<file path="src/rtl/frame_ram_sched.sv">
// Shares the single-port 80x60 tile frame RAM between video fetch and queued tile writes.
// Define FRAME_SCHED_COLLISION_EN to build the read-before-write collision check (RD/EV states, coll_* outputs).
module frame_ram_sched #(
  parameter int ADDR_WIDTH = 13,
  parameter int DATA_WIDTH = 3,
  parameter int DEPTH      = 4800,
  parameter int QDEPTH     = 4
) (
  input  logic                  px_clk,
  input  logic                  rstn,
  input  logic                  vid_active,
  input  logic [ADDR_WIDTH-1:0] vid_addr,
  output logic [DATA_WIDTH-1:0] vid_data,
  input  logic                  wr_req,
  input  logic [ADDR_WIDTH-1:0] wr_addr,
  input  logic [DATA_WIDTH-1:0] wr_data,
  input  logic                  wr_check,
  output logic                  wr_ready,
  input  logic                  clr_req,
  output logic                  clr_busy,
  output logic                  coll_valid,
  output logic [ADDR_WIDTH-1:0] coll_addr,
  output logic [DATA_WIDTH-1:0] coll_data,
  output logic [ADDR_WIDTH-1:0] ram_addr,
  output logic                  ram_we,
  output logic [DATA_WIDTH-1:0] ram_wdata,
  input  logic [DATA_WIDTH-1:0] ram_rdata
);

  localparam int QPW = (QDEPTH > 1) ? $clog2(QDEPTH) : 1;
  localparam int CW  = $clog2(QDEPTH + 1);
  localparam logic [CW-1:0]         Q_FULL   = CW'(QDEPTH);
  localparam logic [ADDR_WIDTH-1:0] CLR_LAST = ADDR_WIDTH'(DEPTH - 1);

  typedef enum logic [2:0] {
    S_IDLE = 3'd0,
    S_CLR  = 3'd1,
`ifdef FRAME_SCHED_COLLISION_EN
    S_RD   = 3'd2,
    S_EV   = 3'd3,
`endif
    S_WR   = 3'd4
  } state_t;

  state_t state, state_nx;

  logic [ADDR_WIDTH-1:0] q_addr [QDEPTH];
  logic [DATA_WIDTH-1:0] q_data [QDEPTH];
  logic [QPW-1:0]        q_head, q_tail;
  logic [CW-1:0]         q_count;
  logic                  q_empty;
  logic                  push, pop;
  logic [ADDR_WIDTH-1:0] head_addr;
  logic [DATA_WIDTH-1:0] head_data;

  logic [ADDR_WIDTH-1:0] clr_ptr;
  logic                  clr_step;

  logic [ADDR_WIDTH-1:0] sched_addr;
  logic [DATA_WIDTH-1:0] sched_wdata;
  logic                  sched_we;
  logic                  coll_hit;

`ifdef FRAME_SCHED_COLLISION_EN
  logic                  q_check [QDEPTH];
  logic                  head_check;
  assign head_check = q_check[q_head];
`else
  logic                  unused_wr_check;
  assign unused_wr_check = wr_check;
`endif

  assign wr_ready  = (q_count != Q_FULL);
  assign q_empty   = (q_count == '0);
  // A pop in the same cycle frees a slot, so a push into a full queue still lands.
  assign push      = wr_req && (wr_ready || pop);
  assign head_addr = q_addr[q_head];
  assign head_data = q_data[q_head];

  always_ff @(posedge px_clk) begin
    if (push) begin
      q_addr[q_tail] <= wr_addr;
      q_data[q_tail] <= wr_data;
`ifdef FRAME_SCHED_COLLISION_EN
      q_check[q_tail] <= wr_check;
`endif
    end
  end

  always_ff @(posedge px_clk) begin
    if (!rstn) begin
      q_head  <= '0;
      q_tail  <= '0;
      q_count <= '0;
    end else begin
      if (push) q_tail <= q_tail + 1'b1;
      if (pop)  q_head <= q_head + 1'b1;
      case ({push, pop})
        2'b10:   q_count <= q_count + 1'b1;
        2'b01:   q_count <= q_count - 1'b1;
        default: q_count <= q_count;
      endcase
    end
  end

  // A new clr_req always restarts the sweep from address 0.
  always_ff @(posedge px_clk) begin
    if (!rstn) begin
      clr_busy <= 1'b0;
      clr_ptr  <= '0;
    end else if (clr_req) begin
      clr_busy <= 1'b1;
      clr_ptr  <= '0;
    end else if (clr_step) begin
      if (clr_ptr == CLR_LAST) begin
        clr_busy <= 1'b0;
        clr_ptr  <= '0;
      end else begin
        clr_ptr <= clr_ptr + 1'b1;
      end
    end
  end

  always_ff @(posedge px_clk) begin
    if (!rstn) state <= S_IDLE;
    else       state <= state_nx;
  end

  always_comb begin
    state_nx    = state;
    sched_addr  = clr_ptr;
    sched_wdata = '0;
    sched_we    = 1'b0;
    pop         = 1'b0;
    clr_step    = 1'b0;
    coll_hit    = 1'b0;
    if (vid_active) begin
`ifdef FRAME_SCHED_COLLISION_EN
      // Video stole the port mid-check: drop back and redo the read next blanking.
      if (state == S_RD || state == S_EV) state_nx = S_IDLE;
`endif
    end else begin
      case (state)
        S_IDLE: begin
          if (clr_busy) begin
            state_nx = S_CLR;
          end else if (!q_empty) begin
`ifdef FRAME_SCHED_COLLISION_EN
            state_nx = head_check ? S_RD : S_WR;
`else
            state_nx = S_WR;
`endif
          end
        end
        S_CLR: begin
          sched_we = 1'b1;
          clr_step = 1'b1;
          if (clr_ptr == CLR_LAST) state_nx = S_IDLE;
        end
`ifdef FRAME_SCHED_COLLISION_EN
        S_RD: begin
          sched_addr = head_addr;
          state_nx   = S_EV;
        end
        S_EV: begin
          sched_addr = head_addr;
          coll_hit   = (ram_rdata != '0);
          state_nx   = S_WR;
        end
`endif
        S_WR: begin
          sched_addr  = head_addr;
          sched_wdata = head_data;
          sched_we    = 1'b1;
          pop         = 1'b1;
          state_nx    = S_IDLE;
        end
        default: state_nx = S_IDLE;
      endcase
    end
  end

  assign vid_data  = ram_rdata;
  assign ram_addr  = vid_active ? vid_addr : sched_addr;
  assign ram_we    = rstn && !vid_active && sched_we;
  assign ram_wdata = sched_wdata;

`ifdef FRAME_SCHED_COLLISION_EN
  assign coll_valid = rstn && coll_hit;
  assign coll_addr  = coll_valid ? head_addr : '0;
  assign coll_data  = coll_valid ? ram_rdata : '0;
`else
  assign coll_valid = 1'b0;
  assign coll_addr  = '0;
  assign coll_data  = '0;
`endif

endmodule

</file>
<file path="config.mk">
export PLATFORM = asap7
export DESIGN_NAME = frame_ram_sched
export DESIGN_NICKNAME = d
export VERILOG_FILES = /design/src/rtl/frame_ram_sched.sv
export SDC_FILE = /design/constraint.sdc
export NUM_CORES = 1
export LEC_CHECK = 0
export ABC_AREA = 1
export ABC_CLOCK_PERIOD_IN_PS = 400
export BUFFER_PORTS_ARGS = -buffer_cell BUFx2_ASAP7_75t_R
export CAP_MARGIN = 20
export CORE_ASPECT_RATIO = 1.5
export CORE_UTILIZATION = 30
export CORNER = WC
export DETAILED_ROUTE_END_ITERATION = 10
export MAX_ROUTING_LAYER = M5
export RECOVER_POWER = 25
export SETUP_SLACK_MARGIN = 40.0
export SYNTH_ARGS = -nofsm -noshare
export SYNTH_HDL_FRONTEND = slang
export SYNTH_SLANG_ARGS = --single-unit
</file>
<file path="constraint.sdc">
# times in ps, capacitances in fF
create_clock -name px_clk -period 400 [get_ports px_clk]
set_input_delay 0 -clock px_clk [delete_from_list [all_inputs] [get_ports px_clk]]
set_output_delay 0 -clock px_clk [all_outputs]
set_load 5 [all_outputs]
</file>
; ---- Word level (Yosys, flattened, before mapping)
; Memory sizes are Yosys's and may differ from the RTL's. A register that Yosys moved wholly into a read port is not among the register bits.
; Cells that the tools add are included.
[word_totals]
reg_bits = 24
latch_bits = 0
ramBits = 64
mem_bits_ro = 0
inputBits = 38
output_inout_bits = 39
elab_cells = 62
n_memories = 2
[op_classes]
add_sub_neg = 5
mul = 0
div = 0
order_cmp = 0
n_eq_ne = 8
shifts = 0
n_mux = 25
bitwise_logic = 2
n_reduce_logical = 14
[memory_table]
columns = memory, depth, word_bits, rd, rd_ports_with_merged_regs, write_ports, line
row1 = q_addr, 4, 13, 1, 1, 1, 47  ; logic [ADDR_WIDTH-1:0] q_addr [QDEPTH];
row2 = q_data, 4, 3, 1, 1, 1, 48  ; logic [DATA_WIDTH-1:0] q_data [QDEPTH];
[op_table]
columns = op, n
row1 = 2-to-1 mux 13 bit, 3
row2 = 2-to-1 mux 3 bit, 5
row3 = adder 13 x 1 -> 13 bit (second input constant), 1
row4 = == test 13 bit (second input constant), 1
row5 = case mux 3 bit (2 select lines), 2
row6 = 2-to-1 mux 1 bit, 11
row7 = 2-to-1 mux 2 bit, 4
row8 = logical NOT 3 bit, 2
row9 = != test 3 bit (second input constant), 2
row10 = nonzero test 2 bit, 3
row11 = adder 2 x 1 -> 2 bit (second input constant), 2
row12 = OR reduction 2 bit, 2
row13 = adder 3 x 1 -> 3 bit (second input constant), 1
row14 = == test 3 x 1 -> 1 bit (second input constant), 1
row15 = == test 3 bit (second input constant), 1
row16 = logical AND 1 bit, 3
row17 = AND reduction 3 bit, 1
row18 = subtractor 3 x 1 -> 3 bit (second input constant), 1
row19 = == test 2 x 1 -> 1 bit (second input constant), 1
row20 = == test 2 bit (second input constant), 1
row21 = != test 2 bit (second input constant), 1
row22 = NOT 1 bit, 2
row23 = AND reduction 2 bit, 1
row24 = logical NOT 1 bit, 1
row25 = logical OR 1 bit, 1

; ---- Longest topological paths before layout
[logic_depth]
ltp_word = 7
mapped_depth = 10
mapped_depth_nobuf = 8

; ---- Worst setup path after synthesis
; Ideal clock, no wire load.
[synth_path]
path_kind = reg2reg
from = reg q_count[0]
to = mem q_addr[2][10]
setup_ps = 29.9
t_arrival_ps = 372.5
path_slack_ps = -2.4
stages_incl_launch_ff = 9
path_buffers = 2
synth_period_minus_slack_ps = 402.4
path_cell_list = DFFHQNx1 NAND3x2 INVx1 AOI21x1 AND3x1 BUFx3 BUFx6f NAND2x1 OAI21x1
[synth_via]
elab_chain_len = 5
[synth_lines]
columns = item, line
row1 = start: declaration, 50  ; logic [CW-1:0] q_count;
row2 = start signal: assignment, 99  ; 2'b10: q_count <= q_count + 1'b1;
row3 = start signal: assignment, 100  ; 2'b01: q_count <= q_count - 1'b1;
row4 = start signal: assignment, 101  ; default: q_count <= q_count;
row5 = != test 3 bit, 73  ; assign wr_ready = (q_count != Q_FULL);
row6 = net wr_ready, 18  ; output logic wr_ready,
row7 = logical OR 1 bit, 76  ; assign push = wr_req && (wr_ready || pop);
row8 = logical AND 1 bit, 76
row9 = 2-to-1 mux 1 bit, 81  ; if (push) begin
row10 = 2-to-1 mux 1 bit (not written as such), 82  ; q_addr[q_tail] <= wr_addr;
row11 = end: declaration, 47
; The timed path passes the listed nets, and every way through them passes these cells.

==> out/results.ini <==
[synth]
ys_seq_elements = 89
netlist_area_um2 = 70.48
syn_inst = 552
synth_common_cells = OAI21x1 (101), NAND2x1 (96), DFFHQNx1 (89), OA21x2 (45), INVx1 (44)
synth_top_area_share_pct = 36.82
synth_compound_area_share_pct = 29.40
ys_top_cells_by_area = DFFHQNx1 (37%), OAI21x1 (17%), NAND2x1 (12%)
synth_adder_area_share_pct = 0
yosysMostFrequentCell = OAI21x1
avgSynthCellArea_um2 = 0.1277
yosysTopAreaCell = DFFHQNx1
synth_comb_area_leader = compound AO/OA/AOI/OAI gates
synth.distinct_cells = 26
ys.flop_type = DFFHQNx1
synth-xor-area-share_pct = 0.2276
ys_seq_area_share_pct = 36.82
synthSimpleGateAreaFrac_pct = 23.36
ys.warnings.count = 1
synth-async-reset-ratio_pct = 0

[timing]
slew_viol_final = 0
min_period_ps = 446.6
rsz0062_at_grt = true
tightest_slew_ps = 150.6
fin_ws_ps = -46.65
fmax_ghz = 2.239
period_share_pct = 111.7
setup_viol = 29
slew-limit-headroom_pct = 52.93
fin_tns_setup_ps = -722.1
finClkSkew_ps = 7.806
final_hold_viol_count = 0

[critical_path]
startpoint_type = flip-flop
r2r_slack_ps = -19
rr_endpoint = q_addr[2][1]
cp.arrival_ps = 447
r2r-start = state[2]
rr_worst_depth = 10
worstSetupPathType = reg -> out
crit_path_end_kind = output pin
required_ps = 400
cp_max_fo = 9

[cts]
clk_pin_slew_worst_paths_ps = 41
cts_sinks = 89
root_buffer = BUFx4
cts_tree = done
h-tree-depth = 3
cts_made_buffers = 9
clk_latency_ps = 97
cts.path.max_buffers = 2

[worst_hold_path]
hold_path.startpoint = ram_rdata[1]
hp-class = in -> out
whs_path_depth = 0
min_to = vid_data[1]

[pwr]
p_int_uw = 469.6
powerDensity_nw_per_um2 = 6782
pwr-share-clk_pct = 22.8
p_sw_uw = 201.9
power_leakage_nw = 1411
power_frac_seq_pct = 50.2
comb_power_share_pct = 27.0
peakVddDrop_mv = 1.683
switching_share_pct = 30.01

[global_routing]
grt_overflow_total = 0
grt_pass1_wl_mm = 2.533
grt_usage_pct = 8.711
grt_pass1_vias = 5176
grt_max_degree = 23

[final_layout]
syn_to_final_growth_pct = 40.79
finish.utilization_pct = 42.70
nets = 762
diodes = 0
n_fill_cell = 1106
layout-drive-gt1-share_pct = 50.21

[floorplan]
core-area_um2 = 232.4
die-area_um2 = 301.5
die_y_um = 20.77
floorplan.initialDensity_pct = 30.33
die_w_um = 14.51
fp-row-count = 69
io_pins = 77

[placement]
place_ws_ps = 12.05
place_hpwl_mm = 1.101
port_buffers = 52
globalplace.congestion = 0.5567

[run_status]
status = complete, but fails checks
violations = setup timing

[routing]
dr.pass1.iters = 4
drc_errors = 0
wl_mm = 1.620
dr.first_iter.drc_count = 54
routedWlPerCell_um = 1.869
avgViaCountPerCell = 5.939
vias = 5149
ant_nets = 0

[job]
timing.max_cap.violations = 0

critical path, stage by stage (launching register included):
cell	delay (ps)
DFFHQNx2	108
BUFx6f	40
BUFx6f	32
OA21x2	40
OAI21x1	12
AND3x1	48
OA21x2	38
BUFx6f	28
logic make-up (layout without fill, tap and decap cells):
logic type                Yosys count  after routing
AOI/OAI and AO/OA                 188            188
and+or+nand+nor                   171            171
buffers and inverters             102            263
other                               1             17
xor gates and xnor gates            1              1
DFF                                89             89
power groups by stage:
stage | logic (mW) | clock network (mW) | registers, mW
2_1_floorplan | 0.119 | 0 | 0.344
3_3_place_gp | 0.135 | 0 | 0.346
3_5_place_dp | 0.137 | 0 | 0.348
4_1_cts | 0.172 | 0.155 | 0.338
5_1_grt | 0.189 | 0.162 | 0.341
6_report | 0.181 | 0.154 | 0.338
layout by cell type (no fill, tap or decap), types with 4 or more instances in the layout:
cell / count
AND2x2: 8
AND3x1: 22
AND3x4: 4
AO21x1: 22
AOI21x1: 15
BUFx12f: 16
BUFx2: 113
BUFx3: 12
BUFx4: 9
BUFx6f: 53
DFFHQNx1: 88
INVx1: 38
INVx2: 8
NAND2x1: 28
NAND2x2: 70
NAND3x1: 4
NOR2x1: 17
NOR2x2: 5
NOR3x1: 6
OA21x2: 45
OAI21x1: 101
TIELOx1: 17
stage by stage:
stage,instance area [um^2],cells,total power [mW],hold WS [ps]
6_report,99.23,867,0.6730,0.1024
5_1_grt,99.23,867,0.6926,0.06196
4_1_cts,96.17,850,0.6653,0.1177
3_5_place_dp,79.85,737,0.4845,0.1177
3_3_place_gp,79.85,737,0.4808,0.1177
2_1_floorplan,74.61,568,0.4625,3.779
layout make-up:
cell class / instances / area, um^2 / share of cell area (%)
clock inverter: 3 / 0.2916 / 0.2939
tie: 17 / 0.7436 / 0.7493
timing repair inverter: 1 / 0.1166 / 0.1175
sequential: 89 / 25.97 / 26.17
tap: 138 / 4.024 / 4.055
clock buffer: 13 / 1.968 / 1.984
timing repair buffer: 197 / 21.56 / 21.73
multi-input combinational: 360 / 42.05 / 42.37
inverter: 49 / 2.508 / 2.527
what timing repair did:
action                                 4_1_cts  5_1_grt
hold buffers                                54        3
pin swaps                                   56       38
setup endpoints to repair                   96       97
endpoints found under the hold margin       83        6
resized for setup                          183       37
setup buffers                               30       13
gates cloned                                13        1
flip-flops by register name (all words and copies together) (netlist names), named ones only:
signal    count
q_tail        2
state         2
clr_ptr      13
q_head        2
q_data       12
q_addr       52
clr_busy      1
q_count       3
per-layer routing:
layer  up-vias  routed length, um  GRT usage, %
M7           -                  0             -
M6           0                  0             -
M5           0                 54         2.350
M4          62                 78         1.157
M3         172                943         16.21
M2        2800                543         12.21
M1        2115                  -             -
how the worst max path moves through the flow:
stage                          start            to  slack (ps)  cells past startpoint
final                      flip-flop  ram_addr[12]         -47                      7
after CTS                  flip-flop  ram_addr[12]         -46                      7
after floorplan             state[0]   clr_ptr[12]           4                      8
after global routing       flip-flop  ram_addr[12]         -61                      7
after detailed placement  q_count[1]  q_addr[0][1]          12                      7
after global placement    q_count[1]  q_addr[0][1]          17                      7
No activity file was read; power rests on OpenSTA's default activity.
